File: config.mk
export PLATFORM = asap7
export DESIGN_NAME = mcu_bridge_ctrl
export DESIGN_NICKNAME = d
export VERILOG_FILES = /design/src/rtl/mcu_bridge_ctrl.sv
export SDC_FILE = /design/constraint.sdc
export NUM_CORES = 1
export LEC_CHECK = 0
export BUFFER_PORTS_ARGS = -buffer_cell BUFx4_ASAP7_75t_R
export CAP_MARGIN = 30
export CORE_MARGIN = 1
export CORE_UTILIZATION = 65
export CORNER = WC
export DETAILED_ROUTE_END_ITERATION = 16
export PLACE_DENSITY = 0.9
export SLEW_MARGIN = 0
export SYNTH_ARGS = -nofsm -noshare
export SYNTH_HDL_FRONTEND = slang
export SYNTH_SLANG_ARGS = --single-unit
File: constraint.sdc
# times in ps, capacitances in fF
create_clock -name CLK -period 1810 [get_ports CLK]
set_input_delay 271.5 -clock CLK [delete_from_list [all_inputs] [get_ports CLK]]
set_output_delay 271.5 -clock CLK [all_outputs]
set_load 2 [all_outputs]
File: src/rtl/mcu_bridge_ctrl.sv
// MCU-side sequencer for the 6502 bus bridge: TX/RX byte FIFOs, latch strobes, handshake sync.
// Optional TX stall detection is enabled with `define MCU_BRIDGE_TIMEOUT_EN.
module mcu_bridge_ctrl #(
  parameter int unsigned DEPTH          = 16,
  parameter int unsigned SETTLE         = 2,
  parameter int unsigned ACK_PULSE      = 4,
  parameter int unsigned TIMEOUT_CYCLES = 1000000
) (
  input  logic                      CLK,
  input  logic                      RST,
  input  logic [7:0]                TX_DATA_IN,
  input  logic                      TX_VALID,
  output logic                      TX_READY,
  output logic [$clog2(DEPTH):0]    TX_LEVEL,
  output logic [7:0]                RX_DATA_OUT,
  output logic                      RX_VALID,
  input  logic                      RX_POP,
  output logic [$clog2(DEPTH):0]    RX_LEVEL,
  output logic [7:0]                TX_LATCH_D,
  output logic                      TX_LOAD,
  input  logic                      DATA_TAKEN,
  input  logic [7:0]                RX_LATCH_Q,
  output logic                      RX_ACK,
  input  logic                      DATA_WRITTEN,
  output logic                      TX_STALL
);
  localparam int unsigned AW = $clog2(DEPTH);
  localparam int unsigned LW = AW + 1;
  localparam int unsigned CW = $clog2(SETTLE + ACK_PULSE + 1);

  typedef enum logic [1:0] {T_IDLE, T_SETUP, T_PULSE, T_WAIT} tx_state_t;
  typedef enum logic [2:0] {R_INIT, R_IDLE, R_SETTLE, R_PUSH, R_ACK, R_DRAIN} rx_state_t;

  logic r_dt_meta, r_dt_s, r_dw_meta, r_dw_s;

  logic [7:0]    r_tx_mem [DEPTH];
  logic [LW-1:0] r_tx_wr, r_tx_rd, r_tx_level, w_tx_level_nxt;
  logic          r_tx_ready, w_tx_push, w_tx_pop;

  logic [7:0]    r_rx_mem [DEPTH];
  logic [LW-1:0] r_rx_wr, r_rx_rd, r_rx_level, w_rx_level_nxt, w_rx_rd_nxt;
  logic [7:0]    r_rx_head, w_rx_head_nxt;
  logic          r_rx_valid, w_rx_push, w_rx_pop;

  tx_state_t     r_tx_state, w_tx_state_nxt;
  logic [CW-1:0] r_tx_cnt, w_tx_cnt_nxt;
  logic [7:0]    r_tx_d, w_tx_d_nxt;
  logic          r_tx_load, w_tx_load_nxt;

  rx_state_t     r_rx_state, w_rx_state_nxt;
  logic [CW-1:0] r_rx_cnt, w_rx_cnt_nxt;
  logic [7:0]    r_rx_cap, w_rx_cap_nxt;
  logic          r_rx_ack, w_rx_ack_nxt;

  // Two-flop synchronizers for the asynchronous handshake flags
  always_ff @(posedge CLK) begin
    if (RST) begin
      r_dt_meta <= 1'b0;
      r_dt_s    <= 1'b0;
      r_dw_meta <= 1'b0;
      r_dw_s    <= 1'b0;
    end else begin
      r_dt_meta <= DATA_TAKEN;
      r_dt_s    <= r_dt_meta;
      r_dw_meta <= DATA_WRITTEN;
      r_dw_s    <= r_dw_meta;
    end
  end

  assign w_tx_push      = TX_VALID && r_tx_ready;
  assign w_tx_level_nxt = r_tx_level + LW'(w_tx_push) - LW'(w_tx_pop);

  always_ff @(posedge CLK) begin
    if (w_tx_push) r_tx_mem[r_tx_wr[AW-1:0]] <= TX_DATA_IN;
    if (w_rx_push) r_rx_mem[r_rx_wr[AW-1:0]] <= r_rx_cap;
  end

  always_ff @(posedge CLK) begin
    if (RST) begin
      r_tx_wr    <= '0;
      r_tx_rd    <= '0;
      r_tx_level <= '0;
      r_tx_ready <= 1'b0;
    end else begin
      r_tx_wr    <= r_tx_wr + LW'(w_tx_push);
      r_tx_rd    <= r_tx_rd + LW'(w_tx_pop);
      r_tx_level <= w_tx_level_nxt;
      r_tx_ready <= (w_tx_level_nxt != LW'(DEPTH));
    end
  end

  // Show-ahead head: bypass the pushed byte when the FIFO would otherwise be empty
  assign w_rx_pop       = RX_POP && r_rx_valid;
  assign w_rx_level_nxt = r_rx_level + LW'(w_rx_push) - LW'(w_rx_pop);
  assign w_rx_rd_nxt    = r_rx_rd + LW'(w_rx_pop);

  always_comb begin
    w_rx_head_nxt = r_rx_mem[w_rx_rd_nxt[AW-1:0]];
    if (w_rx_push && (r_rx_wr == w_rx_rd_nxt)) w_rx_head_nxt = r_rx_cap;
  end

  always_ff @(posedge CLK) begin
    if (RST) begin
      r_rx_wr    <= '0;
      r_rx_rd    <= '0;
      r_rx_level <= '0;
      r_rx_valid <= 1'b0;
      r_rx_head  <= 8'h00;
    end else begin
      r_rx_wr    <= r_rx_wr + LW'(w_rx_push);
      r_rx_rd    <= w_rx_rd_nxt;
      r_rx_level <= w_rx_level_nxt;
      r_rx_valid <= (w_rx_level_nxt != '0);
      r_rx_head  <= w_rx_head_nxt;
    end
  end

  always_ff @(posedge CLK) begin
    if (RST) begin
      r_tx_state <= T_IDLE;
      r_tx_cnt   <= '0;
      r_tx_d     <= 8'h00;
      r_tx_load  <= 1'b0;
      r_rx_state <= R_INIT;
      r_rx_cnt   <= '0;
      r_rx_cap   <= 8'h00;
      r_rx_ack   <= 1'b0;
    end else begin
      r_tx_state <= w_tx_state_nxt;
      r_tx_cnt   <= w_tx_cnt_nxt;
      r_tx_d     <= w_tx_d_nxt;
      r_tx_load  <= w_tx_load_nxt;
      r_rx_state <= w_rx_state_nxt;
      r_rx_cnt   <= w_rx_cnt_nxt;
      r_rx_cap   <= w_rx_cap_nxt;
      r_rx_ack   <= w_rx_ack_nxt;
    end
  end

  // TX sequencer: load latch, settle, strobe, wait for CPU to take the byte
  always_comb begin
    w_tx_state_nxt = r_tx_state;
    w_tx_cnt_nxt   = r_tx_cnt;
    w_tx_d_nxt     = r_tx_d;
    w_tx_load_nxt  = 1'b0;
    w_tx_pop       = 1'b0;
    case (r_tx_state)
      T_IDLE: begin
        if (r_tx_level != '0) begin
          w_tx_pop       = 1'b1;
          w_tx_d_nxt     = r_tx_mem[r_tx_rd[AW-1:0]];
          w_tx_cnt_nxt   = '0;
          w_tx_state_nxt = T_SETUP;
        end
      end
      T_SETUP: begin
        if (r_tx_cnt == CW'(SETTLE - 1)) begin
          w_tx_cnt_nxt   = '0;
          w_tx_load_nxt  = 1'b1;
          w_tx_state_nxt = T_PULSE;
        end else begin
          w_tx_cnt_nxt = r_tx_cnt + 1'b1;
        end
      end
      T_PULSE: begin
        if (r_tx_cnt == CW'(ACK_PULSE - 1)) begin
          w_tx_cnt_nxt   = '0;
          w_tx_state_nxt = T_WAIT;
        end else begin
          w_tx_load_nxt = 1'b1;
          w_tx_cnt_nxt  = r_tx_cnt + 1'b1;
        end
      end
      T_WAIT:  if (r_dt_s) w_tx_state_nxt = T_IDLE;
      default: w_tx_state_nxt = T_IDLE;
    endcase
  end

  // RX sequencer: startup ack, then settle/capture/push/ack per written byte
  always_comb begin
    w_rx_state_nxt = r_rx_state;
    w_rx_cnt_nxt   = r_rx_cnt;
    w_rx_cap_nxt   = r_rx_cap;
    w_rx_ack_nxt   = 1'b0;
    w_rx_push      = 1'b0;
    case (r_rx_state)
      R_INIT: begin
        if (r_rx_cnt == CW'(ACK_PULSE)) begin
          w_rx_cnt_nxt   = '0;
          w_rx_state_nxt = R_IDLE;
        end else begin
          w_rx_ack_nxt = 1'b1;
          w_rx_cnt_nxt = r_rx_cnt + 1'b1;
        end
      end
      R_IDLE: begin
        if (r_dw_s) begin
          w_rx_cnt_nxt   = '0;
          w_rx_state_nxt = R_SETTLE;
        end
      end
      R_SETTLE: begin
        if (r_rx_cnt == CW'(SETTLE - 1)) begin
          w_rx_cap_nxt   = RX_LATCH_Q;
          w_rx_cnt_nxt   = '0;
          w_rx_state_nxt = R_PUSH;
        end else begin
          w_rx_cnt_nxt = r_rx_cnt + 1'b1;
        end
      end
      R_PUSH: begin
        if (r_rx_level != LW'(DEPTH)) begin
          w_rx_push      = 1'b1;
          w_rx_ack_nxt   = 1'b1;
          w_rx_state_nxt = R_ACK;
        end
      end
      R_ACK: begin
        if (r_rx_cnt == CW'(ACK_PULSE - 1)) begin
          w_rx_cnt_nxt   = '0;
          w_rx_state_nxt = R_DRAIN;
        end else begin
          w_rx_ack_nxt = 1'b1;
          w_rx_cnt_nxt = r_rx_cnt + 1'b1;
        end
      end
      R_DRAIN: if (!r_dw_s) w_rx_state_nxt = R_IDLE;
      default: w_rx_state_nxt = R_IDLE;
    endcase
  end

`ifdef MCU_BRIDGE_TIMEOUT_EN
  logic [31:0] r_to_cnt;
  logic        r_tx_stall;

  // Counter is held at zero outside T_WAIT, so every entry starts fresh
  always_ff @(posedge CLK) begin
    if (RST || (r_tx_state != T_WAIT)) begin
      r_to_cnt   <= '0;
      r_tx_stall <= 1'b0;
    end else if (w_tx_state_nxt != T_WAIT) begin
      r_tx_stall <= 1'b0;
    end else if (r_to_cnt == 32'(TIMEOUT_CYCLES - 1)) begin
      r_tx_stall <= 1'b1;
    end else begin
      r_to_cnt <= r_to_cnt + 32'd1;
    end
  end

  assign TX_STALL = r_tx_stall;
`else
  logic w_unused_to;
  assign w_unused_to = ^32'(TIMEOUT_CYCLES);
  assign TX_STALL    = 1'b0;
`endif

  assign TX_READY    = r_tx_ready;
  assign TX_LEVEL    = r_tx_level;
  assign RX_DATA_OUT = r_rx_head;
  assign RX_VALID    = r_rx_valid;
  assign RX_LEVEL    = r_rx_level;
  assign TX_LATCH_D  = r_tx_d;
  assign TX_LOAD     = r_tx_load;
  assign RX_ACK      = r_rx_ack;
endmodule

## Word level (Yosys, flattened, before mapping)

Memories as Yosys holds them, arrays and structs flattened. A register that Yosys moved wholly into a read port is not among the register bits.
Index checks and enable logic that the tools add are counted.
Widths: inputs -> output; s select.

| operators by class | value |
|---|---|
| add/sub/neg operators | 10 |
| eq/ne operators | 26 |
| mux-type cells | 36 |
| reduce and logical (&&, ||, !) cells | 15 |

Operators by type and width:

| cell | number |
|---|---|
| $mux 3 | 13 |
| $add 5x1->5 | 6 |
| $ne 2x2->1 const B | 10 |
| $pmux 3 s6 | 1 |
| $eq 3x2->1 const B | 4 |
| $mux 1 | 12 |
| $pmux 3 s4 | 1 |
| $ne 5x5->1 const B | 2 |
| $reduce_bool 5->1 | 2 |
| $sub 5x1->5 | 2 |
| $eq 3x1->1 const B | 3 |
| $eq 3x3->1 const B | 3 |
| $pmux 3 s3 | 1 |
| $mux 2 | 4 |
| $mux 8 | 1 |
| $pmux 2 s4 | 1 |
| $reduce_and 2->1 | 4 |
| $add 3x1->3 const B | 2 |
| $reduce_and 6->1 | 1 |
| $eq 5x5->1 | 1 |
| $eq 2x2->1 const B | 2 |
| $reduce_and 4->1 | 1 |
| $reduce_bool 4->1 | 1 |
| $logic_and 1x1->1 | 3 |
| 6 further kinds | 6 |

| word-level totals | value |
|---|---|
| flip-flop bits (word level) | 65 |
| bits in writable memories | 256 |
| output and inout port bits | 31 |
| word-level logic and storage cells | 109 |
| memories kept | 2 |

Memories:

| memory | depth | bits a word | rd ports | clocked after memory_dff | wr ports | RTL line | text |
|---|---|---|---|---|---|---|---|
| r_rx_mem | 16 | 8 | 1 | 0 | 1 | 40 | `logic [7:0] r_rx_mem [DEPTH];` |
| r_tx_mem | 16 | 8 | 1 | 1 | 1 | 36 | `logic [7:0] r_tx_mem [DEPTH];` |

## Longest topological paths before layout

Gate-level depths: netlist (run 1).

| depth | value |
|---|---|
| depth in word-level cells | 6 |
| gate-level depth with buffers | 13 |

## Worst setup path after synthesis (run 1)

OpenSTA, ideal clock, no wires.

| path | value |
|---|---|
| path kind | input -> register |
| start | in TX_VALID |
| end | reg r_tx_ready, in the netlist TX_READY |
| setup time | 30.0 ps |
| data arrival time | 682.2 ps |
| path slack | 1,097.8 ps |
| stages on the path | 11 |
| buffers on the path | 0 |
| cell sequence | AND2x2 > XNOR2x2 > OR2x2 > FAx1 > INVx1 > AO21x1 > OR2x2 > OA211x2 > AO21x1 > AND4x1 > NOR2x1 |

| on the way | value |
|---|---|
| word-level cells in the longest chain between the ends | 4 |

Ends and longest elaborated chain:

| element | RTL line | text |
|---|---|---|
| start: declaration | 12 | `input logic TX_VALID,` |
| $logic_and 1x1->1 | 70 | `assign w_tx_push = TX_VALID && r_tx_ready;` |
| $add 5x1->5 | 71 | `assign w_tx_level_nxt = r_tx_level + LW'(w_tx_push) - LW'(w_tx_pop);` |
| $sub 5x1->5 | 71 |  |
| $ne 5x5->1 | 88 | `r_tx_ready <= (w_tx_level_nxt != LW'(DEPTH));` |
| end signal: assignment | 88 |  |
| end: declaration | 38 | `logic r_tx_ready, w_tx_push, w_tx_pop;` |

Every way passes these cells.
A chain may end at the register's enable or synchronous reset.

## Final worst setup path (run 1)

| path | value |
|---|---|
| start | reg r_rx_rd[0] |
| end | reg r_rx_head[6], in the netlist RX_DATA_OUT[6] |

| on the way | value |
|---|---|
| word-level cells in the longest chain between the ends | 4 |

Ends and longest elaborated chain:

| element | RTL line | text |
|---|---|---|
| start: declaration | 41 | `logic [LW-1:0] r_rx_wr, r_rx_rd, r_rx_level, w_rx_level_nxt, w_rx_rd_nxt;` |
| start signal: assignment | 111 | `r_rx_rd <= w_rx_rd_nxt;` |
| $add 5x1->5 * | 95 | `assign w_rx_rd_nxt = r_rx_rd + LW'(w_rx_pop);` |
| parallel branches: the longest is 2 deep, another holds $mem_v2 16x8 | - |  |
| $mux 8 * | 99 | `if (w_rx_push && (r_rx_wr == w_rx_rd_nxt)) w_rx_head_nxt = r_rx_cap;` |
| end signal: assignment | 114 | `r_rx_head <= w_rx_head_nxt;` |
| end: declaration | 42 | `logic [7:0] r_rx_head, w_rx_head_nxt;` |

Mark *: on every way between the ends.

==> summary by stage, run 1 <==
Logic synthesis
After synthesis, the netlist uses 39 different library cells. Sorting the synthesized cells by area gives the leading types as DFFHQNx1 40%, AO21x1 6.9%, AOI21x1 6.7%. The most used flip-flop cell after synthesis is DFFHQNx1. The async set-reset flop share out of synthesis is 0%. The largest total area in the synthesized netlist belongs to DFFHQNx1. The total standard cell area after synthesis is 236 um^2. The area share of the largest cell type after synthesis is 40.4%. The synthesis-stage register bit count is 327. The count of synthesis-stage warnings from yosys is 1.

The cell count after synthesis came out at 1873. The post-synthesis net count is 1897. The mean instance size in the synthesized netlist is 0.126 um^2. For this run, the register share of the synthesized area comes to 40.4%.

Global routing
The first global-routing pass estimated 7430 um of wire. The total congestion overflow after global routing is 0. The total track usage is 12.9%. Entering global routing, the biggest net connects 84 pins. The number of global-route vias before repair is 14700.

Die
The floorplan core area is 359 um^2. The effective utilization at floorplan is 65.7%. The overall die area is 443 um^2. Pin placement for this block handled 53 I/O pins.

From bottom edge to top edge, the die measures 21.1 um. The count of standard-cell rows is 70. From left edge to right edge, the die measures 21.1 um.

Timing
For the pin with the worst max-slew slack, the measured transition is 291 ps. The clock period minus final worst setup slack is 770 ps. Measured against its own limit, the worst slew margin works out to 9.16%. The number of endpoints with negative hold slack in the final report is 0. Hold timing on the final database bottoms out at a slack of 66.6 ps. Setup violations remaining at the end of the flow were counted as 0. In the final timing run, aggregate negative setup slack is 0 ps. The total count of max-transition violations in the final report is 0. Setup repair after global routing left no endpoint under its margin. Between clock sinks in the finished design, the worst skew comes to 12.7 ps.

Derived from the worst setup path, the maximum achievable clock frequency is 1300 MHz. In the finished design, the share of the clock period the worst path needs comes to 42.5%. The worst path meets setup with 1040 ps of slack.

CTS
The number of buffers added for setup after CTS is 0. After clock tree synthesis, the clock-pin slew on the worst setup and hold paths is 22 ps. The CTS tree is done. The deepest level of the CTS H-tree is 2. CTS saw 327 sinks. The number of resized instances in the post-cts repair step is 0.

The maximum number of buffers from clock root to sink is 3. The source-to-sink clock delay at the later pin of the worst-skew pair is 150 ps. CTS placed an instance of BUFx4 at the clock tree root.

The number of hold buffers added after cts is 0. The number of buffers created by CTS is 40.

Worst setup path
The startpoint class of the critical path is a flip-flop. For the worst setup path, the data arrival time is 889 ps. The biggest fanout along the worst timing path is 64. The depth of the worst register-to-register path is 10. The startpoint identified for the worst register-to-register timing path is r_rx_rd[0]. The terminus of the critical flop-to-flop path is RX_DATA_OUT[6]. By startpoint and endpoint, the worst setup path is classified as flip-flop to flip-flop. The element type at the critical path end is a flip-flop. The register-to-register path setup slack is 1040 ps.

STA puts the critical path data required time at 1929 ps.

Min path
The number of cells on the worst hold path is 1. The worst hold path begins at r_dt_meta. The path type of the worst min-delay path is flip-flop to flip-flop. The path with the worst hold slack has its endpoint at r_dt_s.

Pwr
The power density relative to cell area is 2110 mW/mm^2. The worst vdd rail ir drop is 0.753 mV. The total design power is 516 uW. The leakage component of the power is 3220 nW.

Route
The M3 layer wire length in the routed design is 2400 um. The number of vias per cell is 8.24. The detail route stage leaves a number of antenna-violating nets equal to 0. For this block, the routed nets add up to 4730 um of wire. Wire segments on M4 add up to 559 um in the final route. Before antenna repair, the detailed router went through 4 iterations. The total number of vias is 16300. Dividing the detail-routed wire length by the instance count gives 2.39 um. The count of unresolved DRC violations after routing is 0. The wire length the detailed router placed on M2 is 1630 um. The iteration-0 DRC count of the detailed router is 561.

Place
The congestion estimate from routability-driven global placement came to 0.635. In this run the cell area measured after placement is 234 um^2. After detailed placement, the design holds a cell count of 1913. The count of buffers inserted at the top-level ports is 51.

The worst setup slack after placement is 947 ps. The post-detailed-placement half-perimeter wirelength is 3170 um.

Finish
Cells fill 68.0% of the core in the end. The number of nets in the final layout is 1839. The count of fill cells added during filler insertion is 1683. Compared with the post-synthesis result, the final layout area differs by 3.55%. The diode insertion count for antenna repair is 0. The finished cells cover 244 um^2. The post-route netlist has 26.1% of its cells at a drive strength greater than 1. The finished layout holds 1982 standard cells, fillers aside.

Run
The tool flagged a number of max-cap violations equal to 0.

Outcome
The run finished with clean final reports.
[logic make-up after synthesis]
logic type,Yosys count,synth area share [%]
compound gates,543,24.2
xor+xnor,28,1.92
fa+ha+maj,3,0.229
buf+inv,294,7.62
flops,327,40.4
other cells,1,0.0185
simple gates,677,25.7
[registers in the layout, summed over array words and instances (netlist names), 2 cells and up]
register / count
RX_LEVEL: 5
r_rx_state: 3
r_tx_mem: 128
RX_DATA_OUT: 8
r_tx_state: 2
TX_LEVEL: 5
r_rx_cnt: 3
r_rx_rd: 5
r_rx_wr: 5
r_tx_rd: 4
r_tx_wr: 4
r_rx_cap: 8
TX_LATCH_D: 8
r_rx_mem: 128
r_tx_cnt: 3
[placed cells by master (no fill, tap or decap), drive strengths merged]
cell type,instances
AND2,94
AO32,1
NOR2,92
OR2,12
XOR2,4
BUF,134
AND4,7
AO22,2
AO21,187
FA,2
AND3,178
NOR3,1
OR4,8
OR5,14
OAI21,5
AO221,1
DFFHQN,327
AOI21,135
OA211,86
OA21,113
XNOR2,24
AOI211,10
AOI221,1
TIELO,1
AOI22,1
INV,129
NAND2,153
AND5,13
MAJ,1
AO33,1
OR3,105
[synth_stat cells, drive strengths merged, types with 5 or more instances]
| cell | instances |
|---|---|
| DFFHQN | 327 |
| AO21 | 187 |
| AND3 | 178 |
| BUF | 167 |
| NAND2 | 153 |
| AOI21 | 135 |
| INV | 127 |
| OA21 | 113 |
| OR3 | 105 |
| AND2 | 94 |
| NOR2 | 92 |
| OA211 | 86 |
| XNOR2 | 24 |
| OR5 | 14 |
| AND5 | 13 |
| OR2 | 12 |
| AOI211 | 10 |
| OR4 | 8 |
| AND4 | 7 |
| OAI21 | 5 |
[where the power goes]
part	switching, mW	internal [mW]
registers	0.0163	0.196
logic	0.0754	0.0857
clock network	0.0594	0.0802
total	0.151	0.362
[layer usage]
| layer | global-route usage (%) | part of all wire (%) | vias to the layer above |
|---|---|---|---|
| M1 | - | - | 6274 |
| M7 | 0 | 0 | - |
| M5 | 3.14 | 3.0 | 2 |
| M3 | 26.9 | 51 | 1134 |
| M6 | 0 | 0 | 0 |
| M4 | 2.67 | 12 | 134 |
| M2 | 30.0 | 34 | 8779 |
[worst max-delay path by stage]
| stage | startpoint | endpoint | depth (start not counted) |
|---|---|---|---|
| after floorplan | TX_VALID | TX_READY | 11 |
| after global placement | RX_POP | RX_DATA_OUT[6] | 9 |
| after detailed placement | RX_POP | RX_DATA_OUT[6] | 9 |
| after CTS | r_rx_rd[0] | RX_DATA_OUT[3] | 10 |
| after global routing | r_rx_rd[0] | RX_DATA_OUT[6] | 10 |
| final | r_rx_rd[0] | RX_DATA_OUT[6] | 10 |
[worst max-delay path, stage by stage, from the launching register on]
cell      delay (ps)
DFFHQNx1          73
BUFx2             68
INVx2             67
AND3x1            51
BUFx3            104
XNOR2x1           91
BUFx2             92
OR5x1             79
AO21x1            34
AND5x1            39
AOI211x1          24
[area by class of cell]
class	count	area (um^2)	share of cell area, %
sequential	327	95.4	39.0
clock inverter	2	0.146	0.0596
timing repair buffer	67	6.43	2.63
tie	1	0.0437	0.0179
multi-input combinational	1251	123	50.2
inverter	127	5.64	2.31
clock buffer	67	10.0	4.10
tap	140	4.08	1.67
(Power assumes the default switching activity.)
==> inputs of run 2 (changes only) <==
ABC_AREA = 1   (was unset)
CORE_UTILIZATION = 56   (was 65)
PLACE_DENSITY = 0.83   (was 0.9)
clock period = 625 ps   (was 1810 ps; I/O delays follow)
==> run 2 against run 1 <==
Compared with the run above:
- die area up 15%
- via count decreased by 4.7%
- synthesized cell count is 1.1% lower
- setup slack lost 1000 ps
- critical endpoint is now TX_READY
- largest cell class unchanged
==> summary by stage, run 2 <==
CTS
The root cell of the clock tree is BUFx4. The source-to-sink clock delay at the later pin of the worst-skew pair came to 153 ps (+3 ps). The number of resized instances in the post-cts repair step is 0 (unchanged). The clock transition at the registers of the reported paths came to 24 ps (+2 ps). The maximum number of buffers from clock root to sink is 3 (unchanged). TritonCTS built the clock tree.

The number of buffers created by CTS is 41 (+2.5%). The number of sinks driven by the clock tree came to 327 (unchanged). The deepest level of the CTS H-tree is 2 (unchanged).

Finish
The area taken by multi-input logic gates is 124 um^2 (+0.89%). The synthesis-to-finish area growth is 5.11%. The final standard cell count with taps included and fillers excluded was 2026 (+2.2%). The commonest non-fill, non-tap cell in the layout is AO21x1.

In the layout the commonest cells are 390 x AO21x1, 335 x NOR2x1, 325 x DFFHQNx1. The fraction of final layout cells sized beyond drive strength 1 came to 16.0% (-10 points). The number of nets in the final layout was 1875 (+2.0%). The diode insertion count for antenna repair was 0 (unchanged).

The register area is 95.4 um^2 (unchanged). The count of fill cells added during filler insertion is 1978 (+18%).

Min path
The path type of the worst min-delay path is input port to flip-flop. The number of cells on the worst hold path is 3 (+2). The worst hold path begins at DATA_WRITTEN.

Logic synthesis
After synthesis, the most frequently instantiated cells are 390 x AO21x1, 335 x NOR2x1, 327 x DFFHQNx1. The async set-reset flop share out of synthesis is 0% (unchanged). The synthesis-stage register bit count is 327 (unchanged). The post-synthesis net count is 1876 (-1.1%). The adder-cell share of the synthesized area is 0.172% (-0.056 points). Sorting the synthesized cells by area gives the leading types as DFFHQNx1 40%, AO21x1 14%, NOR2x1 12%. The fraction of the mapped netlist area in simple logic gates was 21.3% (-4.3 points). The mean instance size in the synthesized netlist came to 0.128 um^2 (+1.4%). The most common cell in the synthesized netlist is AO21x1. The most instantiated flip-flop cell in the synthesis netlist is DFFHQNx1.

The area fraction in compound gates after synthesis is 30.2% (+6.0 points). The total standard cell area after synthesis is 237 um^2 (+0.29%). The leading area contributor after synthesis is DFFHQNx1. The post-synthesis cell type count is 36 (-7.7%). The fraction of the yosys area taken by sequential cells is 40.3% (-0.12 points). The largest family of logic cells by synthesized area is compound AO/OA/AOI/OAI gates. The share of the synthesized netlist area taken by xor and xnor gates is 0.610% (-1.3 points). The area share of the largest cell type after synthesis was 40.3% (-0.12 points). The count of synthesis-stage warnings from yosys is 1 (unchanged). The number of instances in the synthesized netlist is 1852 (-1.1%).

Route
The final wirelength is 4430 um (-6.4%). The average routed wire per standard cell is 2.19 um (-8.4%). The total number of vias is 15600 (-4.7%). The M4 layer wire length in the routed design is 364 um (-35%). The wire length the detailed router placed on M2 is 1610 um (-1.2%). The post-detailed-route count of antenna-violating nets is 0 (unchanged). The count of unresolved DRC violations after routing came to 0 (unchanged).

The number of vias per cell is 7.68 (-6.8%). The iteration-0 DRC count of the detailed router came to 297 (-47%). The M3 layer wire length in the routed design is 2350 um (-2.2%). The length of the first detailed-routing pass in iterations is 3 (-1).

Timing
The highest attainable clock frequency came to 1710 MHz (+32%). The post-route worst hold slack is 15.2 ps (-51.4 ps). Setup repair after global routing left no endpoint under its margin.

The post-route setup TNS is 0 ps (unchanged). The number of endpoints with negative hold slack in the final report was 0 (unchanged). The total count of max-transition violations in the final report is 0 (unchanged). The final worst-path cycle share was 93.5% (+51 points). The final number of setup-violating endpoints is 0 (unchanged).

The slew at the pin closest to its max-slew limit is 240 ps (-50.2 ps). The worst setup skew after layout is 13.8 ps (+1.14 ps). The final worst-path setup slack is 40.5 ps (-999 ps). The worst-case headroom to the max-slew limit is 24.9% (+16 points). The clock period minus final worst setup slack was 585 ps (-186 ps).

Place
The worst setup slack after placement came to 37.2 ps (-910 ps). The weighted congestion at the end of routability-driven global placement is 0.560 (-12%). The count of placed standard cells including taps was 1937 (+1.3%). The post-detailed-placement half-perimeter wirelength is 2870 um (-9.4%).

The count of buffers inserted at the top-level ports is 51 (unchanged).

Worst setup path
The worst setup path startpoint is TX_LEVEL[3]. The worst register-to-register path begins at TX_LEVEL[3]. The biggest fanout along the worst timing path was 4 (-94%). The register-to-register path setup slack is 40 ps (-999 ps). The critical path data required time came to 760 ps (-1170 ps). The startpoint class of the critical path is a flip-flop. The element type at the critical path end is a flip-flop.

The kind of critical path is flip-flop to flip-flop. The depth of the worst register-to-register path is 14 (+4). The worst path arrival time came to 719 ps (-170 ps).

Outcome
The run finished with clean final reports.

Die
The count of boundary I/O pins was 53 (unchanged). The overall die area was 509 um^2 (+15%). The floorplan core area came to 416 um^2 (+16%). The height of the die was 22.6 um (+7.1%). The count of standard-cell rows came to 75 (+7.1%).

The effective utilization at floorplan was 57.0% (-8.7 points). The die span in x is 22.6 um (+7.1%).

Global routing
The routing usage on M2 is 23.1% (-6.9 points). The largest net degree at the start of global routing is 55 (-35%). The global-route wire length before repair is 7100 um (-4.4%). The total track usage came to 10.6% (-2.4 points).

The M3 routing resource usage after global routing came to 23.5% (-3.4 points). The total congestion overflow after global routing is 0 (unchanged). The most utilized layer in the global route result is M3. The number of global-route vias before repair was 14500 (-1.5%). The M4 usage was 2.13% (-0.53 points).

Run
The count of maximum capacitance violations came to 0 (unchanged).

Pwr
The worst vdd rail ir drop is 2.59 mV (+240%). The power density relative to cell area is 7400 mW/mm^2 (+250%). The leakage component of the power is 3010 nW (-6.4%).
[run 2: logic make-up after synthesis]
logic type,count (synthesis)
AND/OR/NAND/NOR,543
other,1
adder cells (fa/ha/maj),2
buffers and inverters,259
AO/OA/AOI/OAI,711
flip-flops,327
XOR/XNOR,9
[run 2: worst paths after layout]
kind	end
worst max-delay path	TX_READY
worst min-delay path	r_dw_meta
worst max register to register	TX_READY
worst min register to register	r_dw_s
[run 2: cell type report]
type | count | area share [%]
multi-input combinational | 1265 | 49.7
sequential | 327 | 38.3
timing repair buffer | 117 | 4.21
clock buffer | 67 | 4.02
inverter | 98 | 1.88
tap | 150 | 1.76
clock inverter | 1 | 0.0293
tie | 1 | 0.0176
[run 2: routing by layer]
layer,vias to the layer above,share of wire [%]
M3,775,53
M1,6142,-
M7,-,0
M5,2,2.3
M4,100,8.2
M6,0,0.045
M2,8539,36
[run 2: stage by stage]
| step | util, % | power [mW] | instance area (um^2) |
|---|---|---|---|
| 2_1_floorplan | - | 1.35 | 237 |
| 3_3_place_gp | 57.1 | 1.44 | 237 |
| 3_5_place_dp | 57.1 | 1.45 | 237 |
| 4_1_cts | 59.6 | 1.84 | 248 |
| 5_1_grt | 59.9 | 1.91 | 249 |
| 6_report | 59.9 | 1.84 | 249 |
[run 2: report_power, final]
group	internal, mW	leakage [nW]	switching (mW)
sequential	0.619	1040	0.0580
combinational	0.349	1790	0.410
clock	0.233	184	0.170
total	1.20	3010	0.638
[run 2: timing repair]
item / 4_1_cts / 5_1_grt
hold endpoints to repair: 10 / 82
hold buffers: 3 / 18
setup buffers: 0 / 0
[run 2: worst max-delay path: stages, from the launching register on]
cell and delay [ps]:
DFFHQNx1 98, NAND2x1 30, NOR2x1 29, AO21x1 61
NOR2x2 32, INVx1 20, NAND2x1 24, NAND2x1 29
FAx1 57, AND4x1 56, AO21x1 27, XOR2x2 45
NAND3x1 23, OAI21x1 21, OAI21x1 15
